**src/rtl/div_pkg.sv**
```systemverilog
// Shared types and constants for the divide-request sequencer and its request FIFO.
package div_pkg;

    localparam int DIV_W = 32;

    localparam logic [DIV_W-1:0] ALL_ONES   = '1;
    localparam logic [DIV_W-1:0] SIGNED_MIN = {1'b1, {(DIV_W-1){1'b0}}};

    typedef enum logic [2:0] {
        ST_IDLE   = 3'd0,
        ST_START  = 3'd1,
        ST_WAIT   = 3'd2,
        ST_BYPASS = 3'd3,
        ST_RESP   = 3'd4
    } seq_state_t;

    typedef struct packed {
        logic             sign;
        logic [DIV_W-1:0] dividend;
        logic [DIV_W-1:0] divisor;
    } div_req_t;

    function automatic logic is_dbz(input div_req_t r);
        return (r.divisor == '0);
    endfunction

    // Signed minimum divided by -1 has no representable quotient.
    function automatic logic is_ovf(input div_req_t r);
        return r.sign && (r.dividend == SIGNED_MIN) && (r.divisor == ALL_ONES);
    endfunction

endpackage

```
**src/rtl/div_req_fifo.sv**
```systemverilog
// Synchronous request FIFO; a push into a full FIFO is accepted when a pop happens in the same cycle.
module div_req_fifo #(
    parameter int WIDTH = 8,
    parameter int DEPTH = 4
) (
    input  logic             clk,
    input  logic             rst_n,
    input  logic             push,
    input  logic [WIDTH-1:0] wdata,
    input  logic             pop,
    output logic [WIDTH-1:0] rdata,
    output logic             full,
    output logic             empty
);

    localparam int PTR_W = $clog2(DEPTH);

    logic [PTR_W-1:0] wr_ptr_q, wr_ptr_d;
    logic [PTR_W-1:0] rd_ptr_q, rd_ptr_d;
    logic [PTR_W:0]   count_q, count_d;
    logic [WIDTH-1:0] mem_q [DEPTH];
    logic [WIDTH-1:0] mem_d [DEPTH];
    logic             do_push, do_pop;

    assign full    = (count_q == (PTR_W+1)'(DEPTH));
    assign empty   = (count_q == '0);
    assign rdata   = mem_q[rd_ptr_q];
    assign do_pop  = pop && !empty;
    assign do_push = push && (!full || do_pop);

    always_comb begin
        wr_ptr_d = wr_ptr_q;
        rd_ptr_d = rd_ptr_q;
        count_d  = count_q;
        mem_d    = mem_q;
        if (do_push) begin
            mem_d[wr_ptr_q] = wdata;
            wr_ptr_d        = wr_ptr_q + 1'b1;
        end
        if (do_pop) begin
            rd_ptr_d = rd_ptr_q + 1'b1;
        end
        case ({do_push, do_pop})
            2'b10:   count_d = count_q + 1'b1;
            2'b01:   count_d = count_q - 1'b1;
            default: count_d = count_q;
        endcase
    end

    always_ff @(posedge clk) begin
        if (!rst_n) begin
            wr_ptr_q <= '0;
            rd_ptr_q <= '0;
            count_q  <= '0;
        end else begin
            wr_ptr_q <= wr_ptr_d;
            rd_ptr_q <= rd_ptr_d;
            count_q  <= count_d;
        end
    end

    // Storage needs no reset: entries are only read while count says they are valid.
    always_ff @(posedge clk) begin
        mem_q <= mem_d;
    end

endmodule

```
**src/rtl/div_req_sequencer.sv**
```systemverilog
// Request FIFO + start-pulse sequencer in front of the iterative divider.
// Optional WAIT watchdog is compiled in with DIV_SEQ_TIMEOUT_EN.
//
// state     | meaning
// ST_IDLE   | pop next request into the operand register, decode special cases
// ST_START  | one-cycle div_start pulse
// ST_WAIT   | divider running, operands held, wait for div_ready (or watchdog)
// ST_BYPASS | load divide-by-zero / signed-overflow result without the divider
// ST_RESP   | rsp_valid held until rsp_ready
module div_req_sequencer
    import div_pkg::*;
#(
    parameter int DIV_WIDTH      = 32,
    parameter int FIFO_DEPTH     = 4,
    parameter int TIMEOUT_CYCLES = 1024
) (
    input  logic                 clk,
    input  logic                 rst_n,
    input  logic                 req_valid,
    output logic                 req_ready,
    input  logic                 req_sign,
    input  logic [DIV_WIDTH-1:0] req_dividend,
    input  logic [DIV_WIDTH-1:0] req_divisor,
    output logic                 div_start,
    output logic                 div_sign,
    output logic [DIV_WIDTH-1:0] div_in1,
    output logic [DIV_WIDTH-1:0] div_in2,
    input  logic [DIV_WIDTH-1:0] div_q,
    input  logic [DIV_WIDTH-1:0] div_r,
    input  logic                 div_ready,
    output logic                 rsp_valid,
    input  logic                 rsp_ready,
    output logic [DIV_WIDTH-1:0] rsp_q,
    output logic [DIV_WIDTH-1:0] rsp_r,
    output logic                 rsp_dbz,
    output logic                 rsp_ovf,
    output logic                 rsp_tmo
);

    if (DIV_WIDTH != DIV_W || FIFO_DEPTH < 2 || (FIFO_DEPTH & (FIFO_DEPTH - 1)) != 0
        || TIMEOUT_CYCLES < 1) begin : g_bad_params
        $error("div_req_sequencer: unsupported parameter set");
    end

    div_req_t             fifo_wdata, fifo_rdata;
    logic                 fifo_full, fifo_empty, fifo_push, fifo_pop;
    seq_state_t           state_q, state_d;
    div_req_t             op_q, op_d;
    logic                 div_start_q, div_start_d;
    logic                 rsp_valid_q, rsp_valid_d;
    logic [DIV_WIDTH-1:0] rsp_quo_q, rsp_quo_d;
    logic [DIV_WIDTH-1:0] rsp_rem_q, rsp_rem_d;
    logic                 rsp_dbz_q, rsp_dbz_d;
    logic                 rsp_ovf_q, rsp_ovf_d;
`ifdef DIV_SEQ_TIMEOUT_EN
    localparam int WD_W = $clog2(TIMEOUT_CYCLES + 1);
    logic [WD_W-1:0]      wd_cnt_q, wd_cnt_d;
    logic                 rsp_tmo_q, rsp_tmo_d;
`endif

    assign req_ready  = rst_n && !fifo_full;
    assign fifo_push  = req_valid && req_ready;
    assign fifo_wdata = {req_sign, req_dividend, req_divisor};

    div_req_fifo #(
        .WIDTH ($bits(div_req_t)),
        .DEPTH (FIFO_DEPTH)
    ) u_fifo (
        .clk   (clk),
        .rst_n (rst_n),
        .push  (fifo_push),
        .wdata (fifo_wdata),
        .pop   (fifo_pop),
        .rdata (fifo_rdata),
        .full  (fifo_full),
        .empty (fifo_empty)
    );

    always_comb begin
        state_d     = state_q;
        op_d        = op_q;
        div_start_d = div_start_q;
        rsp_valid_d = rsp_valid_q;
        rsp_quo_d   = rsp_quo_q;
        rsp_rem_d   = rsp_rem_q;
        rsp_dbz_d   = rsp_dbz_q;
        rsp_ovf_d   = rsp_ovf_q;
        fifo_pop    = 1'b0;
`ifdef DIV_SEQ_TIMEOUT_EN
        wd_cnt_d    = wd_cnt_q;
        rsp_tmo_d   = rsp_tmo_q;
`endif
        case (state_q)
            ST_IDLE: begin
                if (!fifo_empty) begin
                    fifo_pop = 1'b1;
                    op_d     = fifo_rdata;
                    if (is_dbz(fifo_rdata) || is_ovf(fifo_rdata)) begin
                        state_d = ST_BYPASS;
                    end else begin
                        state_d     = ST_START;
                        div_start_d = 1'b1;
                    end
                end
            end
            ST_START: begin
                div_start_d = 1'b0;
                state_d     = ST_WAIT;
`ifdef DIV_SEQ_TIMEOUT_EN
                wd_cnt_d    = WD_W'(TIMEOUT_CYCLES - 1);
`endif
            end
            ST_WAIT: begin
                if (div_ready) begin
                    rsp_quo_d   = div_q;
                    rsp_rem_d   = div_r;
                    rsp_dbz_d   = 1'b0;
                    rsp_ovf_d   = 1'b0;
                    rsp_valid_d = 1'b1;
                    state_d     = ST_RESP;
`ifdef DIV_SEQ_TIMEOUT_EN
                    rsp_tmo_d   = 1'b0;
                end else if (wd_cnt_q == '0) begin
                    rsp_quo_d   = '0;
                    rsp_rem_d   = '0;
                    rsp_dbz_d   = 1'b0;
                    rsp_ovf_d   = 1'b0;
                    rsp_tmo_d   = 1'b1;
                    rsp_valid_d = 1'b1;
                    state_d     = ST_RESP;
                end else begin
                    wd_cnt_d    = wd_cnt_q - 1'b1;
`endif
                end
            end
            ST_BYPASS: begin
                rsp_valid_d = 1'b1;
                state_d     = ST_RESP;
`ifdef DIV_SEQ_TIMEOUT_EN
                rsp_tmo_d   = 1'b0;
`endif
                if (is_dbz(op_q)) begin
                    rsp_quo_d = ALL_ONES;
                    rsp_rem_d = op_q.dividend;
                    rsp_dbz_d = 1'b1;
                    rsp_ovf_d = 1'b0;
                end else begin
                    rsp_quo_d = SIGNED_MIN;
                    rsp_rem_d = '0;
                    rsp_dbz_d = 1'b0;
                    rsp_ovf_d = 1'b1;
                end
            end
            ST_RESP: begin
                if (rsp_ready) begin
                    rsp_valid_d = 1'b0;
                    state_d     = ST_IDLE;
                end
            end
            default: state_d = ST_IDLE;
        endcase
    end

    always_ff @(posedge clk) begin
        if (!rst_n) begin
            state_q     <= ST_IDLE;
            op_q        <= '0;
            div_start_q <= 1'b0;
            rsp_valid_q <= 1'b0;
            rsp_quo_q   <= '0;
            rsp_rem_q   <= '0;
            rsp_dbz_q   <= 1'b0;
            rsp_ovf_q   <= 1'b0;
`ifdef DIV_SEQ_TIMEOUT_EN
            wd_cnt_q    <= '0;
            rsp_tmo_q   <= 1'b0;
`endif
        end else begin
            state_q     <= state_d;
            op_q        <= op_d;
            div_start_q <= div_start_d;
            rsp_valid_q <= rsp_valid_d;
            rsp_quo_q   <= rsp_quo_d;
            rsp_rem_q   <= rsp_rem_d;
            rsp_dbz_q   <= rsp_dbz_d;
            rsp_ovf_q   <= rsp_ovf_d;
`ifdef DIV_SEQ_TIMEOUT_EN
            wd_cnt_q    <= wd_cnt_d;
            rsp_tmo_q   <= rsp_tmo_d;
`endif
        end
    end

    // The divider reads these combinationally, so they come straight from the operand register.
    assign div_start = div_start_q;
    assign div_sign  = op_q.sign;
    assign div_in1   = op_q.dividend;
    assign div_in2   = op_q.divisor;
    assign rsp_valid = rsp_valid_q;
    assign rsp_q     = rsp_quo_q;
    assign rsp_r     = rsp_rem_q;
    assign rsp_dbz   = rsp_dbz_q;
    assign rsp_ovf   = rsp_ovf_q;
`ifdef DIV_SEQ_TIMEOUT_EN
    assign rsp_tmo   = rsp_tmo_q;
`else
    assign rsp_tmo   = 1'b0;
`endif

endmodule

```
**config.mk**
```make
export PLATFORM = ihp-sg13g2
export DESIGN_NAME = div_req_sequencer
export DESIGN_NICKNAME = d
export VERILOG_FILES = /design/src/rtl/div_pkg.sv /design/src/rtl/div_req_fifo.sv /design/src/rtl/div_req_sequencer.sv
export SDC_FILE = /design/constraint.sdc
export NUM_CORES = 1
export LEC_CHECK = 0
export ABC_AREA = 1
export BUFFER_PORTS_ARGS = -buffer_cell sg13g2_buf_2
export CAP_MARGIN = 20
export CORE_MARGIN = 20
export CORE_UTILIZATION = 34
export CTS_CLUSTER_SIZE = 5
export DETAILED_ROUTE_END_ITERATION = 10
export PLACE_DENSITY = 0.54
export SLEW_MARGIN = 20
export SYNTH_ARGS = -nofsm -noshare
export SYNTH_HDL_FRONTEND = slang
export SYNTH_HIERARCHICAL = 1
export SYNTH_SLANG_ARGS = --single-unit
```
**constraint.sdc**
```tcl
create_clock -name clk -period 2.1 [get_ports clk]
set_input_delay 0.105 -clock clk [delete_from_list [all_inputs] [get_ports clk]]
set_output_delay 0.105 -clock clk [all_outputs]
set_load 0.1 [all_outputs]
```
==> qor.csv, run 1 <==
stage,metric,value,unit
cts,# clock sinks,403,
cts,root buffer cell,buf_16,
floorplan,num ports,269,
floorplan,Die Area,0.134,mm²
yosys,register area share after synthesis,0.547,
cts,clock latency on the worst-skew pair,350,ps
sta,setup violators final,0,
finish,share of cells above drive strength 1,0.206,
route,via total after detailed routing,16931,
sta,max-fanout violation count,1,
job,Max-cap violations,0,
outcome,status,finished with violations,
route,DRC Markers,0,
cts,H-tree levels,4,
critical_path,Worst EP arrival,2180,ps
yosys,Mapped Area,0.0361,mm²
finish,Area Overhead vs Synth,33.1,%
global_route,remaining global-route overflow,0,
floorplan,Die Wd,366,µm
yosys,Post-synth top cells,"dfrbpq_1 (403), a21oi_1 (368), nand2_1 (322)",
route,WL Metal2,42000,µm
outcome,failing checks,max-fanout violations,
floorplan,Tap Cells,0,
yosys,Mean Syn Cell Area,16.9,µm²
sta,max_slew headroom,0.866,
route,Via density,5.39,
yosys,"top cells by area, synth","dfrbpq_1 (55%), a21oi_1 (9.2%), nand2_1 (6.5%)",
pwr,leakage,3850,nW
global_route,vias in the first global route,17951,
sta,Final Hold Fails,0,
route,Final ANT Viol Nets,0,
route,Metal3 WL,40500,µm
sta,final clock skew,21.4,ps
global_route,largest net degree at the start of global routing,17,
critical_path,WP data required,2320,ps
sta,Tcrit/Tclk final,0.933,
critical_path,crit start category,primary input,
global_route,GR Util All Layers,0.0801,
route,Metal4 wire length,999,µm
pwr,Max VDD drop,0.0127,V
sta,maximum clock frequency,0.510,GHz
floorplan,core area,0.105,mm²
placed_design,Placer Congestion,0.494,
yosys,dominant synthesized flop cell,dfrbpq_1,
sta,worst setup margin,141,ps
floorplan,site row count,85,
yosys,top-count cell post-synth,dfrbpq_1,
floorplan,Die Y,366,µm
critical_path,critical path class,in2reg,
pwr,cell area power density,706,mW/mm²
route,drt first pass iters,5,
yosys,Ys Warns,4,
sta,Final min period,1960,ps
yosys,Syn Inst Count,2133,
cts,Max clock buf depth,3,
route,WL/cell,26.6,µm
placed_design,hpwl dp,65000,µm
critical_path,worst-path maximum fanout,8,
cts,total CTS buffers,98,
sta,worst-margin pin slew,336,ps
global_route,first-pass GRT wire length,125000,µm
cts,Worst-path clk slew,20,ps
route,WL final,83600,µm
global_route,antenna violations before repair,0,
finish,# nets final,3259,
route,uppermost layer routed,Metal5,
route,Starting DRT DRC Count,667,
cts,CTS tree,built,
sta,setup_tns,0,ps
critical_path,CP Capture Type,flop,
finish,Ant. Diodes,0,
sta,Slew Limit Fails,0,
worst_hold_path,min-delay worst type,in2reg,
yosys,Seq cells post-synth,403,
placed_design,Post-Place Setup Slack,111,ps
floorplan,Starting Density,0.345,
placed_design,IO Port Bufs,267,
yosys,cell taking the most area after synthesis,dfrbpq_1,
yosys,post-synth top area share,0.547,
yosys,post-synthesis cell type count,30,
## state kept, by name, summed over array words and instances, names as in the netlist
register and flops:
u_fifo/mem_q 260, div_in1 32, div_in2 32, rsp_q 32, rsp_r 32, state_q 3, u_fifo/count_q 3, u_fifo/rd_ptr_q 2
u_fifo/wr_ptr_q 2, div_sign 1, div_start 1, rsp_dbz 1, rsp_ovf 1, rsp_valid 1
## layer usage
layer | vias up | global-route usage
Metal1 | 9036 | -
Metal3 | 171 | 0.143
Metal2 | 7720 | 0.180
Metal4 | 4 | 0.000569
Metal5 | - | 0
## logic make-up (layout without fill, tap and decap cells)
kind of cell / count (synthesis) / count (layout) / synth area share
flip-flops: 403 / 403 / 0.547
XOR/XNOR: 1 / 1 / 0.000402
other: 3 / 404 / 0.000603
AND/OR/NAND/NOR: 688 / 688 / 0.159
AO/OA/AOI/OAI: 724 / 724 / 0.194
buffers and inverters: 314 / 919 / 0.0994
## final cells by class
cell class / instances / area (µm²)
multi-input cells: 1413 / 12800
flip-flops and latches: 403 / 19700
repair buffers: 654 / 6610
clock inverters: 1 / 7.26
tie cells: 404 / 2930
fillers: 6245 / 56500
inverters: 151 / 891
clock buffers: 113 / 5130
## metrics by stage
step / power [mW] / area (µm²) / utilization / hold WS [ps] / instances
after floorplan: 20.8 / 39000 / - / 191 / 2534
final: 34.0 / 48100 / 0.460 / 45.5 / 3139
after detailed placement: 23.1 / 41000 / 0.392 / 283 / 2906
after global placement: 23.0 / 41000 / 0.392 / 279 / 2906
after global routing: 35.5 / 48100 / 0.460 / 3.05 / 3139
after CTS: 34.1 / 48000 / 0.459 / 1.87 / 3133
## critical path, stage by stage
cell and delay (ps):
dlygate4sd3_1 340, buf_2 130, inv_1 100, nor2_1 190, and2_1 210, nand2_2 130, nor3_1 180, buf_1 220
buf_1 240, buf_1 210, nor2_1 70, a21oi_1 60
## what timing repair did
item / in CTS / in global routing
hold endpoints to repair: 254 / 8
setup buffers: 0 / 1
gates resized for setup: 0 / 3
hold buffers: 113 / 5
setup endpoints to repair: 0 / 2
## cells in the final DEF, fill, tap and decap left out
cell type,synthesis,layout
nor3_1,14,14
buf_1,55,223
o21ai_1,232,232
nor2_1,170,170
xnor2_1,1,1
nor4_1,8,8
inv_1,145,145
buf_4,20,9
nand2_2,141,141
tiehi,2,403
inv_16,2,2
nor4_2,8,8
dlygate4sd3_1,0,118
dfrbpq_1,403,403
inv_2,3,4
nand3_1,9,9
a22oi_1,65,65
and2_1,1,1
a21oi_1,368,368
nor2b_1,2,2
buf_8,41,12
buf_2,30,292
nand4_1,4,4
and3_1,1,1
nor2_2,6,6
inv_4,1,1
buf_16,17,113
tielo,1,1
a21oi_2,59,59
nand2b_1,2,2
nand2_1,322,322
## power breakdown
group / total (mW) / switching [mW] / internal, mW
clock: 10.8 / 2.98 / 7.78
combinational: 7.98 / 5.49 / 2.49
sequential: 15.2 / 1.14 / 14.1
## path summary, 6_finish.rpt
kind / startpoint / end / slack [ps] / depth (start not counted)
worst max register to register: u_fifo/count_q[0]$_SDFFE_PN0P_ / u_fifo/mem_q[102]$_DFFE_PP_ / 160 / 13
worst min-delay path: req_dividend[1] / u_fifo/mem_q[33]$_DFFE_PP_ / 50 / 3
worst max-delay path: rst_n / u_fifo/mem_q[102]$_DFFE_PP_ / 140 / 12
worst min register to register: u_fifo/mem_q[220]$_DFFE_PP_ / u_fifo/mem_q[220]$_DFFE_PP_ / 290 / 2
(Power assumes the default switching activity.)
==> inputs of run 2 (changes only) <==
--- a/config.mk
+++ b/config.mk
@@ -12,9 +12,8 @@
 export CORE_UTILIZATION = 34
 export CTS_CLUSTER_SIZE = 5
 export DETAILED_ROUTE_END_ITERATION = 10
-export PLACE_DENSITY = 0.54
+export PLACE_DENSITY = 0.55
 export SLEW_MARGIN = 20
 export SYNTH_ARGS = -nofsm -noshare
 export SYNTH_HDL_FRONTEND = slang
-export SYNTH_HIERARCHICAL = 1
 export SYNTH_SLANG_ARGS = --single-unit
==> run 2 against run 1 <==
The run still ends with max-fanout violations unresolved. Combinational power is 8.3% higher. Largest cell class unchanged. Largest power group unchanged. Clock power about the same. Sequential cell count unchanged. Highest routed layer is now Metal4. Setup slack better by 37 ps. Cell count is 0.51% lower.
==> qor.csv, run 2 <==
stage,metric,value,unit,change
sta,max_slew headroom,0.842,,-0.0242
placed_design,Post-Place Setup Slack,142,ps,+30.5 ps
sta,worst setup margin,177,ps,+36.5 ps
finish,# nets final,3243,,-0.49%
critical_path,crit start category,flop,,
placed_design,hpwl dp,66400,µm,+2.2%
critical_path,Crit path max-delay family,simple AND/OR/NAND/NOR gates,,
critical_path,critical path class,reg2reg,,
floorplan,Die Y,361,µm,-1.3%
yosys,post-synth top area share,0.564,,+0.0169
route,via total after detailed routing,16787,,-0.85%
yosys,Seq cells post-synth,403,,unchanged
finish,"most common cell after layout, fill and taps aside",nand2_1,,
critical_path,crit-path most repeated cell,nand2_2,,
critical_path,WP data required,2310,ps,about the same
route,drt first pass iters,5,,unchanged
floorplan,Die Wd,361,µm,-1.3%
yosys,Post-synth top cells,"nand2_1 (557), o21ai_1 (424), dfrbpq_1 (403)",,
yosys,Mean Syn Cell Area,16.4,µm²,-3.1%
cts,Post-CTS Setup Repair Bufs,0,,unchanged
yosys,"top cells by area, synth","dfrbpq_1 (56%), nand2_1 (12%), o21ai_1 (11%)",,
global_route,remaining global-route overflow,0,,unchanged
route,DRC Markers,0,,unchanged
finish,share of cells above drive strength 1,0.169,,-0.0370
floorplan,Die Area,0.130,mm²,-2.7%
yosys,Mapped Area,0.0350,mm²,-3.0%
critical_path,Worst EP arrival,2130,ps,-50 ps
floorplan,site row count,84,,-1.2%
finish,most frequent cells in the layout,"nand2_1 (557), o21ai_1 (424), dfrbpq_1 (403), tiehi (403), buf_2 (305)",,
cts,Max clock buf depth,3,,unchanged
cts,root buffer cell,buf_16,,
cts,H-tree levels,4,,unchanged
finish,Area Overhead vs Synth,34.5,%,
route,Starting DRT DRC Count,605,,-9.3%
pwr,Tot Pwr,34.1,mW,+0.30%
sta,WHS,35.8,ps,-9.72 ps
critical_path,CP peak stage delay,280,ps,-60 ps
critical_path,cell-by-cell listing of the critical path,"buf_2, buf_2, buf_1, o21ai_1, nand2_1, nand2_1, nor3_1, buf_1, nand2_2, nor2_2, nand2_2, nand2_2, nand2_2, nand2_2, nand2_2, a21oi_2",,
yosys,top-count cell post-synth,nand2_1,,
yosys,Syn Inst Count,2136,,+0.14%
sta,max-fanout violation count,1,,unchanged
critical_path,Worst Path Buf+Inv,4,,-2
global_route,first-pass GRT wire length,126000,µm,+1.2%
sta,maximum clock frequency,0.520,GHz,+1.9%
floorplan,Tap Cells,0,,unchanged
sta,final clock skew,12.1,ps,-9.32 ps
global_route,largest net degree at the start of global routing,17,,unchanged
finish,Ant. Diodes,0,,unchanged
sta,setup violators final,0,,unchanged
yosys,dominant synthesized flop cell,dfrbpq_1,,
yosys,cell taking the most area after synthesis,dfrbpq_1,,
critical_path,worst-path maximum fanout,8,,unchanged
sta,Tcrit/Tclk final,0.916,,-0.0174
sta,unrepaired setup endpoints after global routing,false,,
route,Via density,5.38,,-0.34%
sta,Final Hold Fails,0,,unchanged
cts,CTS tree,built,,
pwr,leakage,3740,nW,-3.0%
critical_path,Crit-path slowest cell,dfrbpq_1,,
sta,Final min period,1920,ps,-36.5 ps
sta,worst-margin pin slew,396,ps,+60.7 ps
cts,clock latency on the worst-skew pair,340,ps,about the same
outcome,failing checks,max-fanout violations,,
worst_hold_path,min-delay worst type,in2reg,,
pwr,cell area power density,723,mW/mm²,+2.3%
route,WL final,84800,µm,+1.4%
global_route,vias in the first global route,17935,,-0.089%
finish,Largest register FFs,260,,unchanged
yosys,Ys Warns,1,,-3
cts,# clock sinks,403,,unchanged
outcome,status,finished with violations,,
pwr,Max VDD drop,0.0253,V,+100%
placed_design,IO Port Bufs,267,,unchanged
cts,Worst-path clk slew,20,ps,about the same
cts,total CTS buffers,98,,unchanged
yosys,register area share after synthesis,0.564,,+0.0169
placed_design,Placer Congestion,0.619,,+25%
route,Final ANT Viol Nets,0,,unchanged
global_route,antenna violations before repair,0,,unchanged
floorplan,core area,0.102,mm²,-2.6%
sta,Slew Limit Fails,0,,unchanged
job,Max-cap violations,0,,unchanged
yosys,post-synthesis cell type count,29,,-3.3%
finish,largest register by flop count,u_fifo.mem_q,,
route,WL/cell,27.1,µm,+2.0%
floorplan,Starting Density,0.344,,-0.00131
global_route,GR Util All Layers,0.0838,,+0.00366
floorplan,num ports,269,,unchanged
sta,setup_tns,0,ps,unchanged
critical_path,CP Capture Type,flop,,
-- run 2: cell count changes after synthesis, sizes merged, moves of 8 or more --
cell / delta
inv: -30
and2: +11
nor4: -8
a22oi: -64
nand3: +97
o21ai: +192
nand2: +156
a21oi: -226
nor2: -125
-- run 2: path summary, 6_finish.rpt --
kind,slack [ps],from,cells past startpoint,endpoint
max reg2reg,180,u_fifo.rd_ptr_q[0]$_SDFFE_PN0P_,16,div_start$_SDFFE_PN0P_
min reg2reg,280,u_fifo.mem_q[209]$_DFFE_PP_,2,u_fifo.mem_q[209]$_DFFE_PP_
max,180,u_fifo.rd_ptr_q[0]$_SDFFE_PN0P_,16,div_start$_SDFFE_PN0P_
min,40,req_divisor[0],3,u_fifo.mem_q[0]$_DFFE_PP_
-- run 2: cells by family (layout without fill, tap and decap cells) --
family,count (synthesis),count (layout),synth area share
AO/OA/AOI/OAI,626,626,0.162
XOR/XNOR,1,1,0.000414
buffers and inverters,278,863,0.0839
flip-flops,403,403,0.564
other,2,404,0.000414
AND/OR/NAND/NOR,826,826,0.189
-- run 2: area by class of cell --
class                           instances  area [µm²]
Tie cell                              404        2930
Sequential cell                       403       19700
Clock inverter                          1        7.26
Timing Repair Buffer                  628        6270
Clock buffer                          113        5130
Multi-Input combinational cell       1453       12300
Inverter                              121         704
Fill cell                            6009       54700
-- run 2: routing by layer --
metal	track usage	routed length [µm]	vias to the layer above
Metal1	-	-	8953
Metal2	0.167	38200	7674
Metal3	0.167	45900	160
Metal4	0.000259	703	0
Metal5	0	0	-
-- run 2: where the power goes --
group,switching [mW],internal (mW)
combinational,6.12,2.52
sequential,1.02,13.6
clock,2.99,7.78
-- run 2: what timing repair did --
item / CTS / global route
endpoints found under the setup margin: 0 / 2
hold buffers: 102 / 5
resized for setup: 0 / 4
endpoints found under the hold margin: 178 / 6
-- run 2: stage by stage --
stage               area (µm²)   util  cells
floorplan                38000      -   2538
global placement         40200  0.395   2902
detailed placement       40200  0.395   2902
CTS                      47000  0.462   3118
global route             47100  0.463   3123
finish                   47100  0.463   3123
-- run 2: worst min-delay path, stage by stage --
cell	delay, ps
buf_2	60
inv_1	90
o21ai_1	80
==> inputs of run 3 (changes only) <==
--- a/config.mk
+++ b/config.mk
@@ -9,10 +9,10 @@
 export BUFFER_PORTS_ARGS = -buffer_cell sg13g2_buf_2
 export CAP_MARGIN = 20
 export CORE_MARGIN = 20
-export CORE_UTILIZATION = 34
+export CORE_UTILIZATION = 40
 export CTS_CLUSTER_SIZE = 5
 export DETAILED_ROUTE_END_ITERATION = 10
-export PLACE_DENSITY = 0.55
+export PLACE_DENSITY = 0.62
 export SLEW_MARGIN = 20
 export SYNTH_ARGS = -nofsm -noshare
 export SYNTH_HDL_FRONTEND = slang
==> run 3 against run 2 <==
The flow still finishes with violations (max-fanout violations). Clock power about the same. Die area decreased by 13%. Maximum frequency increased by 2.3%. Core utilization increased by 8.1 points. Hold slack improved by 0.95 ps. Non-clock buffer count decreased by 4. Sequential power about the same. Setup slack improved by 43 ps. Highest routed layer is now Metal5.
==> qor.csv, run 3 (synthesized netlist as in run 2, its figures left out) <==
stage,metric,value,unit,change
outcome,status,finished with violations,,
outcome,failing checks,max-fanout violations,,
floorplan,Tap Cells,0,,unchanged
sta,Tcrit/Tclk final,0.895,,-0.0204
finish,"Core Util, Final",0.544,,+0.0812
cts,CTS tree,built,,
pwr,leakage,2770,nW,-26%
worst_hold_path,hold path start,req_dividend[1],,
sta,max-fanout violation count,1,,unchanged
route,via total after detailed routing,16929,,+0.85%
floorplan,Die Wd,336,µm,-6.9%
finish,Post-Layout Cell Count,3119,,-0.13%
floorplan,site row count,77,,-8.3%
sta,unrepaired setup endpoints after global routing,true,,
finish,most frequent cells in the layout,"nand2_1 (557), o21ai_1 (424), tiehi (403)",,
global_route,GR Util All Layers,0.0927,,+0.00895
sta,Final min period,1880,ps,-42.9 ps
finish,# nets final,3239,,-0.12%
route,drt first pass iters,6,,+1
critical_path,CP peak stage delay,260,ps,-20 ps
floorplan,core area,0.0861,mm²,-15%
route,DRC Markers,0,,unchanged
floorplan,num ports,269,,unchanged
finish,Filler Cells Inserted,4739,,-21%
finish,Ant. Diodes,0,,unchanged
worst_hold_path,Worst Hold Depth,3,,unchanged
route,WL Metal2,38900,µm,+1.9%
global_route,first-pass GRT wire length,123000,µm,-2.9%
floorplan,Die Area,0.113,mm²,-13%
cts,Worst-path clk slew,20,ps,about the same
critical_path,Crit-path slowest cell,dfrbpq_2,,
critical_path,critical path class,reg2reg,,
pwr,cell area power density,725,mW/mm²,+0.36%
route,Via density,5.43,,+0.98%
global_route,antenna violations before repair,0,,unchanged
critical_path,worst-path maximum fanout,8,,unchanged
route,WL/cell,26.3,µm,-3.0%
critical_path,CP Capture Type,flop,,
critical_path,Crit path max-delay family,simple AND/OR/NAND/NOR gates,,
cts,clock latency on the worst-skew pair,330,ps,about the same
cts,# clock sinks,403,,unchanged
route,WL final,82100,µm,-3.2%
critical_path,WP data required,2300,ps,about the same
floorplan,Die Y,336,µm,-6.9%
route,Final ANT Viol Nets,0,,unchanged
critical_path,r2r worst-path depth,16,,unchanged
placed_design,Placer Congestion,0.517,,-16%
worst_hold_path,WHS Endpoint,u_fifo.mem_q[228]$_DFFE_PP_,,
finish,Largest register FFs,260,,unchanged
job,Max-cap violations,0,,unchanged
critical_path,Worst Path Buf+Inv,3,,-1
finish,"most common cell after layout, fill and taps aside",nand2_1,,
critical_path,R2R setup slack,220,ps,+40 ps
sta,final clock skew,7.93,ps,-4.16 ps
critical_path,cell-by-cell listing of the critical path,"inv_8, buf_2, buf_1, nand2_1, nand3_1, and2_1, nand3_1, nor2_2, nand2_2, nor2_2, nand2_2, nand2_2, nand2_2, nand2_2, nand2_2, a21oi_2",,
critical_path,reg2reg end,div_start$_SDFFE_PN0P_,,
placed_design,IO Port Bufs,267,,unchanged
route,Metal3 WL,41700,µm,-9.0%
floorplan,Starting Density,0.407,,+0.0630
route,Metal4 wire length,1380,µm,+96%
cts,root buffer cell,buf_16,,
sta,Final Hold Fails,0,,unchanged
sta,worst-margin pin slew,403,ps,+6.37 ps
critical_path,total stage count of the critical path,16,,unchanged
worst_hold_path,min-delay worst type,in2reg,,
finish,Post-Layout Inst Area,0.0468,mm²,-0.64%
global_route,vias in the first global route,17451,,-2.7%
critical_path,crit-path most repeated cell,nand2_2,,
critical_path,crit start category,flop,,
finish,share of cells above drive strength 1,0.161,,-0.00812
sta,maximum clock frequency,0.532,GHz,+2.3%
sta,max_slew headroom,0.839,,-0.00254
global_route,largest net degree at the start of global routing,17,,unchanged
placed_design,placed inst area,0.0402,mm²,about the same
placed_design,hpwl dp,63200,µm,-4.8%
placed_design,placed insts,2915,,+0.45%
critical_path,Worst EP arrival,2080,ps,-50 ps
route,Starting DRT DRC Count,788,,+30%
pwr,Tot Pwr,34.0,mW,-0.29%
cts,Max clock buf depth,3,,unchanged
cts,H-tree levels,4,,unchanged
finish,largest register by flop count,u_fifo.mem_q,,
sta,Slew Limit Fails,0,,unchanged
critical_path,RR Startpoint,u_fifo.rd_ptr_q[0]$_SDFFE_PN0P_,,
sta,setup violators final,0,,unchanged
finish,Area Overhead vs Synth,33.6,%,
pwr,Max VDD drop,0.0140,V,-45%
cts,total CTS buffers,98,,unchanged
global_route,remaining global-route overflow,0,,unchanged
run 3: where the power goes:
part / total [mW] / switching, mW / internal (mW)
registers: 14.6 / 0.996 / 13.6
logic: 8.61 / 6.12 / 2.49
clock network: 10.7 / 2.95 / 7.78
total: 34.0 / 10.1 / 23.9
run 3: layer usage:
metal	global-route usage	vias up	part of all wire
Metal4	0.000113	2	0.017
Metal2	0.204	7709	0.47
Metal1	-	8950	-
Metal5	0.000243	-	0.00082
Metal3	0.169	268	0.51
run 3: cell type report:
| type | count | area [µm²] | area share |
|---|---|---|---|
| tie | 404 | 2930 | 0.0626 |
| clock buffer | 113 | 5130 | 0.109 |
| inverter | 121 | 704 | 0.0150 |
| sequential | 403 | 19700 | 0.422 |
| timing repair buffer | 624 | 5970 | 0.127 |
| clock inverter | 1 | 7.26 | 0.000155 |
| multi-input combinational | 1453 | 12300 | 0.264 |
run 3: worst max path at each step:
stage                                  end                       startpoint  slack, ps
2_1_floorplan  u_fifo.mem_q[134]$_DFFE_PP_   u_fifo.count_q[0]$_SDFFE_PN0P_        320
3_5_place_dp        div_start$_SDFFE_PN0P_  u_fifo.rd_ptr_q[0]$_SDFFE_PN0P_         30
5_1_grt        u_fifo.mem_q[169]$_DFFE_PP_   u_fifo.count_q[0]$_SDFFE_PN0P_        -10
3_3_place_gp        div_start$_SDFFE_PN0P_  u_fifo.rd_ptr_q[0]$_SDFFE_PN0P_        150
4_1_cts             div_start$_SDFFE_PN0P_  u_fifo.rd_ptr_q[0]$_SDFFE_PN0P_         30
6_report            div_start$_SDFFE_PN0P_  u_fifo.rd_ptr_q[0]$_SDFFE_PN0P_        220
run 3: stage by stage:
step | setup WS (ps) | setup TNS [ps] | hold WS, ps
finish | 220 | 0 | 36.8
global route | -10.6 | -15.1 | 11.9
CTS | 25.8 | 0 | 0.279
detailed placement | 31.9 | 0 | 281
global placement | 146 | 0 | 277
floorplan | 315 | 0 | 238
run 3: tightest hold or removal path, cell delays in order:
cell and delay [ps]:
buf_2 60, inv_1 80, o21ai_1 80
run 3: timing repair:
action / 4_1_cts / 5_1_grt
hold buffers: 90 / 0
endpoints found under the setup margin: 0 / 4
resized for setup: 0 / 2
setup buffers: 0 / 0
hold endpoints to repair: 145 / 0
